[src/rtl/instr_fetch_queue_pkg.sv]
// fetch_pkg: shared entry type and constants for the instruction fetch queue.
package fetch_pkg;
  typedef struct packed {
    logic [31:0] instr;
    logic [31:0] pc;
  } fetch_entry_t;
  localparam logic [31:0] RESET_PC  = 32'h0000_0000;
  localparam logic [31:0] NOP_INSTR = 32'h0000_0013;
endpackage

[src/rtl/instr_fetch_queue_if.sv]
// instr_fetch_queue_if: instruction-memory, redirect and datapath handshakes of the fetch stage.
interface instr_fetch_queue_if;
  logic        imem_req_valid;
  logic        imem_req_ready;
  logic [31:0] imem_addr;
  logic        imem_rsp_valid;
  logic [31:0] imem_rsp_data;
  logic        redirect;
  logic [31:0] redirect_pc;
  logic        out_valid;
  logic        out_ready;
  logic [31:0] out_instr;
  logic [31:0] out_pc;
  logic [31:0] out_pc_plus_4;
  modport master (
    output imem_req_valid, imem_addr, out_valid, out_instr, out_pc, out_pc_plus_4,
    input  imem_req_ready, imem_rsp_valid, imem_rsp_data, redirect, redirect_pc, out_ready
  );
  modport slave (
    input  imem_req_valid, imem_addr, out_valid, out_instr, out_pc, out_pc_plus_4,
    output imem_req_ready, imem_rsp_valid, imem_rsp_data, redirect, redirect_pc, out_ready
  );
endinterface

[src/rtl/instr_fetch_queue_fifo.sv]
// fetch_fifo: DEPTH-entry circular buffer of instruction/PC pairs with flush.
module fetch_fifo
  import fetch_pkg::*;
#(
  parameter int DEPTH = 4
) (
  input  logic                   clk_i,
  input  logic                   rst_ni,
  input  logic                   push_i,
  input  logic                   pop_i,
  input  logic                   flush_i,
  input  fetch_entry_t           entry_i,
  output logic                   full_o,
  output logic                   empty_o,
  output logic [$clog2(DEPTH):0] count_o,
  output fetch_entry_t           head_o
);
  localparam int AW = $clog2(DEPTH);
  fetch_entry_t  mem_q [DEPTH];
  logic [AW-1:0] wr_q, rd_q;
  logic [AW:0]   cnt_q;
  logic          do_push, do_pop;
  assign full_o  = cnt_q == (AW+1)'(DEPTH);
  assign empty_o = cnt_q == '0;
  assign count_o = cnt_q;
  assign head_o  = mem_q[rd_q];
  assign do_push = push_i & ~full_o;
  assign do_pop  = pop_i & ~empty_o;
  // Storage is reset so the head fields read as zero out of reset.
  always_ff @(posedge clk_i or negedge rst_ni) begin
    if (!rst_ni) begin
      wr_q  <= '0;
      rd_q  <= '0;
      cnt_q <= '0;
      for (int i = 0; i < DEPTH; i++) mem_q[i] <= '0;
    end else if (flush_i) begin
      wr_q  <= '0;
      rd_q  <= '0;
      cnt_q <= '0;
    end else begin
      if (do_push) mem_q[wr_q] <= entry_i;
      wr_q  <= wr_q + AW'(do_push);
      rd_q  <= rd_q + AW'(do_pop);
      cnt_q <= cnt_q + (AW+1)'(do_push) - (AW+1)'(do_pop);
    end
  end
endmodule

[src/rtl/instr_fetch_queue.sv]
// instr_fetch_queue: owns the fetch PC, issues credit-limited imem requests and
// buffers in-order responses for the datapath; redirects flush all younger work.
module instr_fetch_queue
  import fetch_pkg::*;
#(
  parameter int          DEPTH    = 4,
  parameter logic [31:0] RESET_PC = fetch_pkg::RESET_PC
) (
  input logic                 clk_i,
  input logic                 rst_ni,
  instr_fetch_queue_if.master bus
);
  localparam int CW = $clog2(DEPTH) + 1;
  logic [31:0]   fetch_pc_q, fetch_pc_d, tail_pc_q, tail_pc_d, redir_pc;
  logic [CW-1:0] outst_q, outst_d, drop_q, drop_d, count;
  logic          full, empty, req_fire, rsp_ok, push, pop;
  fetch_entry_t  head, push_entry;
  assign redir_pc           = {bus.redirect_pc[31:2], 2'b00};
  assign bus.imem_req_valid = rst_ni & ~bus.redirect &
                              (({1'b0, count} + {1'b0, outst_q}) < (CW+1)'(DEPTH));
  assign bus.imem_addr      = fetch_pc_q;
  assign req_fire           = bus.imem_req_valid & bus.imem_req_ready;
  // Responses only count while something is in flight, so stale ones after reset are ignored.
  assign rsp_ok             = bus.imem_rsp_valid & (outst_q != '0);
  assign push               = rsp_ok & (drop_q == '0) & ~bus.redirect & ~full;
  assign pop                = bus.out_ready & ~empty & ~bus.redirect;
  assign push_entry         = '{instr: bus.imem_rsp_data, pc: tail_pc_q};
  assign bus.out_valid      = ~empty;
  assign bus.out_instr      = head.instr;
  assign bus.out_pc         = head.pc;
  assign bus.out_pc_plus_4  = head.pc + 32'd4;
  // tail_pc tracks the PC of the next response that will be kept, so no PC side-FIFO is needed.
  always_comb begin
    outst_d    = outst_q + CW'(req_fire) - CW'(rsp_ok);
    drop_d     = bus.redirect ? outst_d : drop_q - CW'(rsp_ok && drop_q != '0);
    fetch_pc_d = bus.redirect ? redir_pc : fetch_pc_q + (req_fire ? 32'd4 : 32'd0);
    tail_pc_d  = bus.redirect ? redir_pc : tail_pc_q + (push ? 32'd4 : 32'd0);
  end
  always_ff @(posedge clk_i or negedge rst_ni) begin
    if (!rst_ni) begin
      fetch_pc_q <= RESET_PC;
      tail_pc_q  <= RESET_PC;
      outst_q    <= '0;
      drop_q     <= '0;
    end else begin
      fetch_pc_q <= fetch_pc_d;
      tail_pc_q  <= tail_pc_d;
      outst_q    <= outst_d;
      drop_q     <= drop_d;
    end
  end
  fetch_fifo #(.DEPTH(DEPTH)) u_fifo (
    .clk_i   (clk_i),
    .rst_ni  (rst_ni),
    .push_i  (push),
    .pop_i   (pop),
    .flush_i (bus.redirect),
    .entry_i (push_entry),
    .full_o  (full),
    .empty_o (empty),
    .count_o (count),
    .head_o  (head)
  );
endmodule
[src/flat_wrapper.sv]
// flat-port wrapper written by rule: the top's interface ports become plain ports
module instr_fetch_queue_flat import fetch_pkg::*;
#(
  parameter int          DEPTH    = 4,
  parameter logic [31:0] RESET_PC = fetch_pkg::RESET_PC
)
  (clk_i, rst_ni, bus_imem_req_valid, bus_imem_addr, bus_out_valid, bus_out_instr, bus_out_pc, bus_out_pc_plus_4, bus_imem_req_ready, bus_imem_rsp_valid, bus_imem_rsp_data, bus_redirect, bus_redirect_pc, bus_out_ready);
  instr_fetch_queue_if bus_i ();
  input logic clk_i;
  input logic rst_ni;
  output wire logic [$bits(bus_i.imem_req_valid)-1:0] bus_imem_req_valid;
  output wire logic [$bits(bus_i.imem_addr)-1:0] bus_imem_addr;
  output wire logic [$bits(bus_i.out_valid)-1:0] bus_out_valid;
  output wire logic [$bits(bus_i.out_instr)-1:0] bus_out_instr;
  output wire logic [$bits(bus_i.out_pc)-1:0] bus_out_pc;
  output wire logic [$bits(bus_i.out_pc_plus_4)-1:0] bus_out_pc_plus_4;
  input wire logic [$bits(bus_i.imem_req_ready)-1:0] bus_imem_req_ready;
  input wire logic [$bits(bus_i.imem_rsp_valid)-1:0] bus_imem_rsp_valid;
  input wire logic [$bits(bus_i.imem_rsp_data)-1:0] bus_imem_rsp_data;
  input wire logic [$bits(bus_i.redirect)-1:0] bus_redirect;
  input wire logic [$bits(bus_i.redirect_pc)-1:0] bus_redirect_pc;
  input wire logic [$bits(bus_i.out_ready)-1:0] bus_out_ready;
  assign bus_imem_req_valid = bus_i.imem_req_valid;
  assign bus_imem_addr = bus_i.imem_addr;
  assign bus_out_valid = bus_i.out_valid;
  assign bus_out_instr = bus_i.out_instr;
  assign bus_out_pc = bus_i.out_pc;
  assign bus_out_pc_plus_4 = bus_i.out_pc_plus_4;
  assign bus_i.imem_req_ready = bus_imem_req_ready;
  assign bus_i.imem_rsp_valid = bus_imem_rsp_valid;
  assign bus_i.imem_rsp_data = bus_imem_rsp_data;
  assign bus_i.redirect = bus_redirect;
  assign bus_i.redirect_pc = bus_redirect_pc;
  assign bus_i.out_ready = bus_out_ready;
  instr_fetch_queue #(.DEPTH(DEPTH), .RESET_PC(RESET_PC)) u_core (.clk_i(clk_i), .rst_ni(rst_ni), .bus(bus_i));
endmodule
[config.mk]
export PLATFORM = ihp-sg13g2
export DESIGN_NAME = instr_fetch_queue_flat
export DESIGN_NICKNAME = d
export VERILOG_FILES = /design/src/rtl/instr_fetch_queue_pkg.sv /design/src/rtl/instr_fetch_queue_if.sv /design/src/rtl/instr_fetch_queue_fifo.sv /design/src/rtl/instr_fetch_queue.sv /design/src/flat_wrapper.sv
export SDC_FILE = /design/constraint.sdc
export NUM_CORES = 1
export LEC_CHECK = 0
export ABC_AREA = 1
export BUFFER_PORTS_ARGS = -buffer_cell sg13g2_buf_2
export CORE_ASPECT_RATIO = 2
export CORE_MARGIN = 25
export CORE_UTILIZATION = 58
export DETAILED_ROUTE_END_ITERATION = 16
export PLACE_DENSITY_LB_ADDON = 0.08
export SLEW_MARGIN = 20
export SYNTH_ARGS = -nofsm -noshare
export SYNTH_HDL_FRONTEND = slang
export SYNTH_HIERARCHICAL = 1
export SYNTH_SLANG_ARGS = --single-unit
[constraint.sdc]
create_clock -name clk_i -period 9.2 [get_ports clk_i]
set_input_delay 0.46 -clock clk_i [delete_from_list [all_inputs] [get_ports clk_i]]
set_output_delay 0.46 -clock clk_i [all_outputs]
set_load 0.1 [all_outputs]
# --- Word level (Yosys, flattened, before mapping) ---
# Index checks and enable logic that the tools add are counted.
word_totals:
  register_bits: 333
  in_bits: 70
  out_inout_bits: 130
  wordCells: 68
classes:
  n_addsub: 11
  magnitude_cmp: 4
  n_eq_ne: 1
  muxes: 14
  bitwise_logic: 16
  reduce_logical: 7
ops:
  columns: ["operator", "count"]
  rows:
  - ["$bwmux W256", 1]
  - ["$mux W64", 3]
  - ["$bmux W64 S2", 1]
  - ["$demux W64 S2", 1]
  - ["$add A32 B32 Y32", 2]
  - ["$mux W32", 2]
  - ["$add A32 B3 Y32 const B", 1]
  - ["$mux W3", 4]
  - ["$and A1 B1 Y1", 11]
  - ["$sub A3 B1 Y3", 3]
  - ["$add A3 B1 Y3", 2]
  - ["$ge A3 B3 Y1 const B", 2]
  - ["$logic_not A3 Y1", 2]
  - ["$not A2 Y3", 2]
  - ["$reduce_bool A3 Y1", 2]
  - ["$add A2 B1 Y2", 2]
  - ["$add A3 B3 Y4", 1]
  - ["$lt A4 B3 Y1 const B", 1]
  - ["$mux W2", 2]
  - ["$eq A3 B3 Y1 const B", 1]
  - ["$lt A3 B1 Y1 const B", 1]
  - ["$not A1 Y1", 3]
  - ["$logic_and A1 B1 Y1", 2]
  - ["$reduce_and A2 Y1", 1]

# --- Depth between registers and ports, before layout ---
# Gate-level depths: netlist of the first run.
depth:
  word_depth: 9
  depth_mapped: 27
  depth_no_buf: 23

# --- Modules after synthesis ---
# The synthesis of the first run kept the hierarchy.
by_module_without_submodules:
  columns: ["module", "n_inst", "cells_each", "area_per_inst_um2", "seq_area_each_um2"]
  rows:
  - ["fetch_fifo", 1, 1306, 22260.3, 12884.1]
  - ["instr_fetch_queue", 1, 538, 7266.6, 3233.3]

# --- Least setup slack after synthesis of the first run ---
# No wires, ideal clock.
synth_path:
  kind: "flip-flop to output port"
  startpoint: "reg u_core.u_fifo.rd_q[0]"
  endpoint: "out bus_out_pc_plus_4[31]"
  arrival_time_ns: 4.290
  slack_ns: 4.450
  path_stages_with_launch: 27
  n_path_buf: 4
  cell_sequence: "dfrbpq_1 > buf_1 > buf_1 > buf_1 > a21oi_1 > a22oi_1 > nand2_2 > nor2b_2 > nand2_2 > nor2b_2 > nand2_2 > nor2b_2 > nand2_2 > nor2b_2 > nand2_2 > nor2b_2 > nand3_1 > nor2b_2 > nand2_2 > nor2b_2 > nand3_1 > buf_4 > nor3_2 > nand4_1 > nor3_2 > nand3_1 > xnor2_1"
synth_between:
  elab_chain_cells: 5
synth_lines:
  columns: ["element", "line_no", "text"]
  rows:
  - ["from (decl)", "instr_fetch_queue_fifo.sv:20", "logic [AW-1:0] wr_q, rd_q;"]
  - ["from (signal assigned)", "instr_fetch_queue_fifo.sv:43", "rd_q <= rd_q + AW'(do_pop);"]
  - ["$not A2 Y3 (not written as such)", "instr_fetch_queue_fifo.sv:26", "assign head_o = mem_q[rd_q];"]
  - ["$bmux W64 S2", "instr_fetch_queue_fifo.sv:26", null]
  - ["$mux W64 (not written as such) (2 in a row)", "instr_fetch_queue_fifo.sv:26", null]
  - ["via bus_out_pc[2]", "flat_wrapper.sv:15", "output wire logic [$bits(bus_i.out_pc)-1:0] bus_out_pc;"]
  - ["$add A32 B3 Y32", "instr_fetch_queue.sv:31", "assign bus.out_pc_plus_4 = head.pc + 32'd4;"]
  - ["to (decl)", "flat_wrapper.sv:16", "output wire logic [$bits(bus_i.out_pc_plus_4)-1:0] bus_out_pc_plus_4;"]
# The timed path passes the listed nets, and every way through them passes these cells. The select of a mux whose other input is x is not followed.

# --- Final worst setup path of the first run ---
layout_path:
  startpoint: "reg u_core.u_fifo.rd_q[0]"
  endpoint: "out bus_out_pc_plus_4[31]"
layout_between:
  elab_chain_cells: 5
layout_lines:
  columns: ["element", "line_no"]
  rows:
  - ["$not A2 Y3 (not written as such)", "instr_fetch_queue_fifo.sv:26"]
  - ["$bmux W64 S2", "instr_fetch_queue_fifo.sv:26"]
  - ["$mux W64 (not written as such) (2 in a row)", "instr_fetch_queue_fifo.sv:26"]
  - ["$add A32 B3 Y32", "instr_fetch_queue.sv:31"]
# No other way between the ends. The select of a mux whose other input is x is not followed.

==> impl_metrics.py, run 1 <==
metrics = {
    "detailed_routing": {
        "drt_iter0_markers": 738,
        "ant_nets": 0,
        "drc": 0,
        "num_vias": 13700,
        "routed_wl_mm": 58.0,
        "drtPass1Iterations": 5,
        "viasPerCell": 6.24,
        "wl_per_cell_um": 26.4,
    },
    "layout": {
        "fin_cells": 2198,
        "layout-drive-gt1-share_pct": 15.3,
        "multi_input_area_um2": 10800,
        "synthToLayoutAreaGrowth_pct": 14.6,
        "final_core_util_pct": 67.1,
        "diodes": 0,
        "register_area_um2": 16100,
        "fillers": 2505,
        "final_area_um2": 33800,
        "fin_nets": 2262,
    },
    "critical_path": {
        "worst_setup_path_start_kind": "flip-flop",
        "cp_max_fo": 8,
        "critPathCaptureType": "primary output",
        "crit_type": "flip-flop to primary output",
        "reg2reg_depth": 15,
        "arrival_ps": 4470,
        "crit_required_ps": 8740,
    },
    "grt": {
        "grt_overflow": 0,
        "track_usage_pct": 9.71,
        "antenna_found_initial": 0,
        "grt_max_degree": 9,
        "grt_pass1_vias": 13700,
        "grt_pass1_wl_mm": 90.8,
    },
    "pwr": {
        "ir_worst_vdd_mv": 3.54,
        "power.density_nw_per_um2": 140,
        "p_leak_nw": 1240,
        "power_mw": 4.74,
    },
    "synth": {
        "synth_cell_types": 29,
        "synth-seq-area-share_pct": 54.6,
        "yosys_warnings": 5,
        "synthCells": 1844,
        "synth.ff_latch_count": 329,
        "syn-cell-area_um2": 29500,
        "syn_area_per_cell_um2": 16.0,
    },
    "timing": {
        "finalMaxSlewViolations": 0,
        "rsz0062_at_grt": "false",
        "setup_tns_ps": 0,
        "max_freq_mhz": 203,
        "fin_skew_ps": 4.43,
        "fin_crit_ps": 4930,
        "tightest_slew_ps": 338,
        "setup_slack_ps": 4270,
        "final-setup-viol-count": 0,
        "hold_viol": 0,
        "drv_fanout": 0,
        "period_share_pct": 53.6,
        "fin_hold_ws_ps": 285,
        "max_slew_margin_pct": 86.5,
    },
    "clock_tree": {
        "cts.clk_slew.worst_paths_ps": 20,
        "cts.hold.buffers_added": 0,
        "htree_levels": 3,
        "cts_buffer_depth": 3,
        "cts_made_buffers": 51,
        "cts_setup_buffers": 0,
        "cts_resized": 0,
        "cts_num_sinks": 329,
        "cts_tree": "built",
        "clockRootBuffer": "buf_16",
        "clkLatencyLatePin_ps": 280,
    },
    "flow_run": {
        "drv_cap": 0,
    },
    "outcome": {
        "status": "finished clean",
    },
    "placed_design": {
        "post-dp-hpwl_mm": 45.3,
        "io_buffers": 195,
        "gp_congestion": 0.529,
        "placed_cells_incl_taps": 2139,
        "place_area_um2": 31200,
        "post-place-ws_ps": 4500,
    },
    "min_path": {
        "hold_depth": 2,
        "hold_path_class": "flip-flop to flip-flop",
    },
    "die": {
        "dieArea_um2": 77300,
        "n_tap_cell": 0,
        "start_util_pct": 58.5,
        "die_w_um": 210,
        "die_h_um": 369,
        "core-area_um2": 50400,
        "ios": 200,
        "row_count": 84,
    },
}
-- flip-flops by register name (all words and copies together) (netlist names) --
| name | cells |
|---|---|
| u_core/bus.imem_addr | 30 |
| u_core/drop_q | 3 |
| u_core/outst_q | 3 |
| u_core/tail_pc_q | 30 |
| u_core/u_fifo/count_o | 3 |
| u_core/u_fifo/mem_q | 256 |
| u_core/u_fifo/rd_q | 2 |
| u_core/u_fifo/wr_q | 2 |
-- placed cells by master, fill, tap and decap left out, types with 33 or more instances in the layout --
| cell type | instances |
|---|---|
| a21oi_1 | 141 |
| a22oi_1 | 65 |
| buf_1 | 216 |
| buf_16 | 58 |
| buf_2 | 195 |
| dfrbpq_1 | 329 |
| inv_1 | 173 |
| nand2_1 | 420 |
| nand2_2 | 57 |
| nand2b_1 | 33 |
| nand3_1 | 66 |
| nor2_1 | 40 |
| o21ai_1 | 321 |
-- cell usage after synthesis (all sizes together) --
| cell type | instances | area [um^2] |
|---|---|---|
| nand2b | 34 | 314 |
| dfrbpq | 329 | 16100 |
| tielo | 1 | 7.26 |
| nor3 | 17 | 234 |
| a22oi | 65 | 705 |
| and3 | 2 | 25.4 |
| a21oi | 142 | 1290 |
| nor2 | 46 | 356 |
| nand2 | 477 | 3670 |
| nand3b | 1 | 12.7 |
| nand4 | 8 | 87.1 |
| inv | 173 | 943 |
| buf | 119 | 1680 |
| xor2 | 14 | 203 |
| nand3 | 66 | 599 |
| o21ai | 321 | 2910 |
| xnor2 | 15 | 218 |
| nor2b | 14 | 152 |
-- path summary, 6_finish.rpt --
kind | from | to | slack (ps)
min in group asynchronous | rst_ni | u_core/tail_pc_q[19] | 490
hold / removal | u_core/u_fifo/mem_q[209] | u_core/u_fifo/mem_q[209] | 280
setup reg to reg | u_core/u_fifo/count_o[1] | u_core/bus.imem_addr[31] | 6440
hold reg to reg | u_core/u_fifo/mem_q[209] | u_core/u_fifo/mem_q[209] | 280
setup / recovery | u_core/u_fifo/rd_q[0] | bus_out_pc_plus_4[31] | 4270
max in group asynchronous | rst_ni | u_core/u_fifo/mem_q[55] | 7230
-- cells by family (layout without fill, tap and decap cells) --
logic type                after synthesis  in the layout  synth area share (%)
and+or+nand+nor                       665            665                  18.5
AOI/OAI and AO/OA                     528            528                  16.6
other                                   1              4                0.0246
buffers and inverters                 292            643                  8.88
DFF                                   329            329                  54.6
xor gates and xnor gates               29             29                  1.43
-- routing by layer --
layer	vias up	wire length [um]	part of all wire (%)	global-route usage, %
Metal1	7043	-	-	-
Metal2	6373	32000	55	25.3
Metal3	302	24400	42	14.5
Metal4	6	1570	2.7	0.106
Metal5	-	14	0.024	0
-- critical path, stage by stage, from the launching register on --
cell      delay [ps]
dfrbpq_1         250
inv_1            180
buf_1            220
buf_1            210
nand2_1           80
a22oi_1          180
nand2_2          110
nor2b_2           90
nand2_2           80
nor2b_2           90
nand2_2           70
nor2b_2          110
nand2_2          120
nor2b_2          100
nand2_2           80
nor2b_2          100
nand3_1          170
nor2b_2          110
nand2_2           80
nor2b_2           90
nand3_1          300
nor3_2           240
nand4_1          290
nor3_2           340
nand3_1          180
xnor2_1          100
buf_2            230
-- where the power goes --
group | switching [mW] | internal [mW] | total, mW
registers | 0.0691 | 2.18 | 2.25
logic | 0.899 | 0.241 | 1.14
clock network | 0.430 | 0.916 | 1.35
-- layout make-up --
class | count | area share, %
tie cells | 4 | 0.0858
flip-flops and latches | 329 | 47.6
repair buffers | 411 | 9.86
clock inverters | 1 | 0.0161
clock buffers | 58 | 7.77
multi-input cells | 1222 | 31.9
inverters | 173 | 2.79
Power figures use the tool's default switching activity.
==> inputs of run 2 (changes only) <==
--- a/config.mk
+++ b/config.mk
@@ -5,7 +5,7 @@
 export SDC_FILE = /design/constraint.sdc
 export NUM_CORES = 1
 export LEC_CHECK = 0
-export ABC_AREA = 1
+export ABC_AREA = 0
 export BUFFER_PORTS_ARGS = -buffer_cell sg13g2_buf_2
 export CORE_ASPECT_RATIO = 2
 export CORE_MARGIN = 25
==> constraint.sdc (replaced) <==
create_clock -name clk_i -period 5.2 [get_ports clk_i]
set_input_delay 0.26 -clock clk_i [delete_from_list [all_inputs] [get_ports clk_i]]
set_output_delay 0.26 -clock clk_i [all_outputs]
set_load 0.1 [all_outputs]
==> run 2 against run 1 <==
  * Critical path depth decreased by 16
  * Wire length fell by 4.8%
  * Area after synthesis rose by 0.19%
  * Largest power group unchanged
  * Highest routed layer is now Metal4
  * Global-route usage shrank 0.43 points
  * Cell area down 0.11%
  * Utilization down 0.072 points
  * Register-to-register slack got worse by 4200 ps
  * Flip-flop and latch count did not move
==> impl_metrics.py, run 2 <==
metrics = {
    "timing": {
        "fin_crit_ps": 3530,
        "rsz0062_at_grt": "false",
        "period_share_pct": 67.9,
        "max_freq_mhz": 283,
        "hold_viol": 0,
        "final-setup-viol-count": 0,
        "tightest_slew_ps": 587,
        "finalMaxSlewViolations": 0,
        "setup_tns_ps": 0,
        "fin_skew_ps": 6.67,
        "max_slew_margin_pct": 76.6,
        "fin_hold_ws_ps": 169,
        "drv_fanout": 0,
    },
    "grt": {
        "grt_overflow": 0,
        "metal3_usage_pct": 14.2,
        "grt_pass1_wl_mm": 84.1,
        "antenna_found_initial": 0,
        "grt_max_degree": 9,
        "grt_use_metal4_pct": 0.0446,
        "track_usage_pct": 9.28,
        "use_metal2_pct": 23.9,
        "grt-busiest-layer": "Metal2",
        "grt_pass1_vias": 11200,
    },
    "die": {
        "start_util_pct": 58.6,
        "row_count": 84,
        "dieArea_um2": 77500,
        "die_h_um": 369,
        "die_w_um": 210,
        "ios": 200,
        "n_tap_cell": 0,
        "core-area_um2": 50400,
    },
    "outcome": {
        "status": "finished clean",
    },
    "synth": {
        "synthTopCellsByCount": "dfrbpq_1 (329), mux2_1 (286), mux4_1 (64)",
        "synth-seq-area-share_pct": 54.5,
        "synth.ff_latch_count": 329,
        "yosysMostFrequentCell": "dfrbpq_1",
        "synth_top_area_share_pct": 54.5,
        "syn_area_per_cell_um2": 24.6,
        "synth_cell_types": 39,
        "yosys_warnings": 5,
        "synthCells": 1204,
        "synthFlopType": "dfrbpq_1",
        "synth_area_leader_cell": "dfrbpq_1",
        "syn-cell-area_um2": 29600,
        "yosys-top-cells-area": "dfrbpq_1 (54%), mux2_1 (18%), mux4_1 (8.2%)",
    },
    "flow_run": {
        "drv_cap": 0,
    },
    "layout": {
        "diodes": 0,
        "largest_register_ffs": 256,
        "largest-register": "u_core/u_fifo/mem_q",
        "fin_nets": 1592,
        "register_area_um2": 16100,
        "fillers": 2212,
        "multi_input_area_um2": 11900,
        "synthToLayoutAreaGrowth_pct": 14.3,
        "layout_commonest_cell": "dfrbpq_1",
        "final_cell_mix": "dfrbpq_1 (329), mux2_1 (286), buf_2 (195)",
        "final_area_um2": 33800,
        "layout-drive-gt1-share_pct": 17.2,
    },
    "pwr": {
        "p_sw_share_pct": 30.4,
        "comb_power_share_pct": 27.8,
        "p_leak_nw": 1300,
        "seq_power_share_pct": 46.2,
        "power.internal_mw": 6.38,
        "power_mw": 9.16,
        "p_switching_mw": 2.78,
        "ir_worst_vdd_mv": 4.14,
        "power.density_nw_per_um2": 271,
        "clkPwrFrac_pct": 26.0,
    },
    "clock_tree": {
        "clockRootBuffer": "buf_16",
        "cts.clk_slew.worst_paths_ps": 30,
        "cts_setup_buffers": 0,
        "htree_levels": 3,
        "clkLatencyLatePin_ps": 280,
        "cts_buffer_depth": 3,
        "cts_num_sinks": 329,
        "cts_made_buffers": 51,
        "cts_tree": "built",
        "cts.hold.buffers_added": 0,
        "cts_resized": 0,
    },
    "critical_path": {
        "cp_max_fo": 8,
        "arrival_ps": 3270,
        "crit_required_ps": 4940,
        "worst_setup_path_start_kind": "flip-flop",
        "critPathCaptureType": "primary output",
        "crit_type": "flip-flop to primary output",
    },
    "min_path": {
        "hold_path_class": "input port to flip-flop",
    },
    "detailed_routing": {
        "ant_nets": 0,
        "drtPass1Iterations": 5,
        "wl_per_cell_um": 36.1,
        "routed_wl_mm": 55.2,
        "drc": 0,
        "drt_iter0_markers": 647,
        "viasPerCell": 7.02,
        "num_vias": 10700,
    },
    "placed_design": {
        "gp_congestion": 0.536,
        "io_buffers": 195,
        "post-dp-hpwl_mm": 42.1,
        "place_area_um2": 31200,
    },
}
==> run 2: final cells by class <==
class | instances | share of cell area [%]
Sequential cell | 329 | 47.7
Multi-Input combinational cell | 750 | 35.3
Timing Repair Buffer | 344 | 8.43
Clock buffer | 58 | 7.78
Inverter | 36 | 0.601
Tie cell | 10 | 0.215
Clock inverter | 1 | 0.0161
==> run 2: final timing paths <==
path | startpoint | to | slack (ps) | cells after the start
max reg2reg | u_core/u_fifo/count_o[0] | u_core/u_fifo/mem_q[50] | 2220 | 12
max in group asynchronous | rst_ni | u_core/u_fifo/mem_q[168] | 3180 | 8
min in group asynchronous | rst_ni | u_core/bus.imem_addr[24] | 240 | 1
max | u_core/u_fifo/rd_q[0] | bus_out_pc_plus_4[31] | 1670 | 10
min | bus_redirect_pc[8] | u_core/tail_pc_q[8] | 170 | 3
min reg2reg | u_core/u_fifo/mem_q[36] | u_core/u_fifo/mem_q[36] | 310 | 1
==> run 2: cell families after synthesis <==
kind of cell | share of synthesized area [%]
multiplexers | 26.1
flip-flops | 54.5
AND/OR/NAND/NOR | 8.98
buffers and inverters | 5.18
XOR/XNOR | 3.29
AO/OA/AOI/OAI | 2.00
other | 0.0245
==> run 2: worst max-delay path, stage by stage, from the launching register on <==
cell      delay, ps
dfrbpq_1        220
buf_1           290
buf_1           390
buf_1           430
mux4_1          370
nand4_1         220
nor4_2          340
buf_1           210
nand4_1         170
xnor2_1         100
buf_2           240
==> run 2: through the flow <==
stage               utilization, %  setup slack (ps)  instances
detailed placement            61.8              1910       1469
global route                  67.0              1450       1528
global placement              61.8              1920       1469
CTS                           67.0              1590       1528
floorplan                        -              2040       1213
finish                        67.0              1670       1528
==> run 2: layer usage <==
| metal | part of all wire [%] | routed length, um | vias to the layer above |
|---|---|---|---|
| Metal2 | 54 | 29600 | 5145 |
| Metal5 | 0 | 0 | - |
| Metal4 | 2.7 | 1480 | 0 |
| Metal1 | - | - | 5387 |
| Metal3 | 44 | 24100 | 202 |
==> run 2: power by group through the flow <==
stage                     registers, mW  logic (mW)  clock network, mW
after floorplan                    4.27        1.97                  0
after global placement             4.25        2.55                  0
after detailed placement           4.26        2.56                  0
after CTS                          4.23        2.57               2.40
after global routing               4.27        2.65               2.49
final                              4.23        2.54               2.39
==> inputs of run 3 (changes only) <==
==> constraint.sdc (replaced) <==
create_clock -name clk_i -period 3.5 [get_ports clk_i]
set_input_delay 0.175 -clock clk_i [delete_from_list [all_inputs] [get_ports clk_i]]
set_output_delay 0.175 -clock clk_i [all_outputs]
set_load 0.1 [all_outputs]
==> run 3 against run 2 <==
  * Global-route usage hardly changed
  * Critical path type unchanged
  * Wire length increased by 0.62%
  * Sequential share of layout area down 0.17 points
  * Critical endpoint is now bus_out_pc_plus_4[25]
==> impl_metrics.py, run 3 (same netlist as run 2, synthesis figures left out) <==
metrics = {
    "critical_path": {
        "critical_path.cell_chain": "buf_2 -> mux4_1 -> and4_1 -> nand3_1 -> nor4_2 -> buf_1 -> nand3_1 -> xnor2_1 -> buf_2",
        "cp_slowest_stage_delay_ps": 450,
        "worst_setup_path_start_kind": "flip-flop",
        "cp_top_family": "simple AND/OR/NAND/NOR gates",
        "path_buf_inv": 3,
        "cp_max_fo": 7,
        "critPathCaptureType": "primary output",
        "crit_type": "flip-flop to primary output",
        "cp_slowest_cell": "nor4_2",
        "arrival_ps": 2800,
        "crit_required_ps": 3320,
    },
    "layout": {
        "final_cell_mix": "dfrbpq_1 (329), mux2_1 (286), buf_2 (208)",
        "fin_nets": 1605,
        "layout_commonest_cell": "dfrbpq_1",
        "register_area_um2": 16100,
        "largest-register": "u_core/u_fifo/mem_q",
        "largest_register_ffs": 256,
        "final_area_um2": 33900,
        "synthToLayoutAreaGrowth_pct": 14.7,
        "layout-drive-gt1-share_pct": 17.9,
        "multi_input_area_um2": 11900,
        "fillers": 2198,
        "diodes": 0,
    },
    "timing": {
        "finalMaxSlewViolations": 0,
        "hold_viol": 0,
        "setup_tns_ps": 0,
        "max_freq_mhz": 336,
        "drv_fanout": 0,
        "rsz0062_at_grt": "false",
        "setup_slack_ps": 524,
        "tightest_slew_ps": 616,
        "period_share_pct": 85.0,
        "fin_skew_ps": 5.35,
        "final-setup-viol-count": 0,
        "max_slew_margin_pct": 75.4,
        "fin_crit_ps": 2980,
    },
    "clock_tree": {
        "cts_tree": "built",
        "htree_levels": 3,
        "cts_setup_buffers": 0,
        "cts.clk_slew.worst_paths_ps": 20,
        "cts_num_sinks": 329,
        "clkLatencyLatePin_ps": 270,
        "cts_resized": 0,
        "clockRootBuffer": "buf_16",
        "cts_made_buffers": 51,
        "cts_buffer_depth": 3,
        "cts.hold.buffers_added": 0,
    },
    "grt": {
        "grt_overflow": 0,
        "grt_use_metal4_pct": 0.0948,
        "grt-busiest-layer": "Metal2",
        "use_metal2_pct": 24.1,
        "grt_pass1_wl_mm": 84.1,
        "track_usage_pct": 9.32,
        "antenna_found_initial": 0,
        "grt_max_degree": 9,
        "metal3_usage_pct": 14.2,
        "grt_pass1_vias": 11300,
    },
    "die": {
        "n_tap_cell": 0,
        "core-area_um2": 50400,
        "die_h_um": 369,
        "die_w_um": 210,
        "row_count": 84,
        "start_util_pct": 58.6,
        "ios": 200,
        "dieArea_um2": 77500,
    },
    "detailed_routing": {
        "num_vias": 10800,
        "wl_per_cell_um": 36.1,
        "metal2_length_mm": 29.7,
        "drc": 0,
        "viasPerCell": 7.01,
        "ant_nets": 0,
        "wl_metal3_mm": 24.3,
        "metal4_length_mm": 1.49,
        "routed_wl_mm": 55.6,
        "drtPass1Iterations": 4,
        "drt_iter0_markers": 542,
    },
    "pwr": {
        "clkPwrFrac_pct": 26.0,
        "seq_power_share_pct": 46.2,
        "power.internal_mw": 9.48,
        "p_switching_mw": 4.14,
        "power.density_nw_per_um2": 401,
        "p_sw_share_pct": 30.4,
        "p_leak_nw": 1290,
        "ir_worst_vdd_mv": 7.65,
        "power_mw": 13.6,
        "comb_power_share_pct": 27.8,
    },
    "placed_design": {
        "io_buffers": 195,
        "post-place-ws_ps": 733,
        "place_area_um2": 31300,
        "gp_congestion": 0.539,
        "post-dp-hpwl_mm": 42.9,
    },
    "outcome": {
        "status": "finished clean",
    },
    "flow_run": {
        "drv_cap": 0,
    },
    "min_path": {
        "hold_path_class": "input port to flip-flop",
    },
}
-- run 3: cell types whose count changed in the layout (fill, tap and decap cells not counted) --
| cell | previous run | this run |
|---|---|---|
| buf_2 | 195 | 208 |
-- run 3: layer usage --
metal   share of wire (%)  vias up
Metal1                  -     5427
Metal2                 53     5167
Metal4                2.7        2
Metal3                 44      207
Metal5              0.018        -
-- run 3: final cells by class --
type,instances,share of cell area [%]
sequential,329,47.5
tie,10,0.214
inverter,36,0.599
timing repair buffer,357,8.75
clock buffer,58,7.75
multi-input combinational,750,35.2
clock inverter,1,0.0160
-- run 3: final timing paths --
| kind | slack (ps) | endpoint | depth (start not counted) | startpoint |
|---|---|---|---|---|
| max | 520 | bus_out_pc_plus_4[25] | 9 | u_core/u_fifo/rd_q[0] |
| min | 90 | u_core/bus.imem_addr[16] | 3 | bus_redirect_pc[16] |
| max reg2reg | 890 | u_core/u_fifo/mem_q[168] | 11 | u_core/u_fifo/count_o[0] |
| min reg2reg | 310 | u_core/u_fifo/mem_q[25] | 1 | u_core/u_fifo/mem_q[25] |
| max in group asynchronous | 2150 | u_core/bus.imem_addr[5] | 6 | rst_ni |
| min in group asynchronous | 160 | u_core/bus.imem_addr[24] | 1 | rst_ni |
-- run 3: power by group through the flow --
stage	combinational (mW)	sequential [mW]	clock, mW
floorplan	2.93	6.34	0
global placement	3.79	6.31	0
detailed placement	3.80	6.33	0
CTS	3.82	6.29	3.56
global route	3.95	6.35	3.70
finish	3.79	6.29	3.54
-- run 3: stage by stage --
| step | instances | util, % | hold slack [ps] |
|---|---|---|---|
| 6_report | 1541 | 67.3 | 91.8 |
| 5_1_grt | 1541 | 67.3 | 55.6 |
| 4_1_cts | 1541 | 67.3 | 54.8 |
| 3_5_place_dp | 1482 | 62.0 | 310 |
| 3_3_place_gp | 1482 | 62.0 | 308 |
| 2_1_floorplan | 1213 | - | 272 |
-- run 3: worst reg2reg max path, delay by kind of cell (launching register included) --
kind	cells	stage delay, ps
mux	1	190
flops	1	220
compound gates	1	130
simple gates	5	1180
buf+inv	4	770
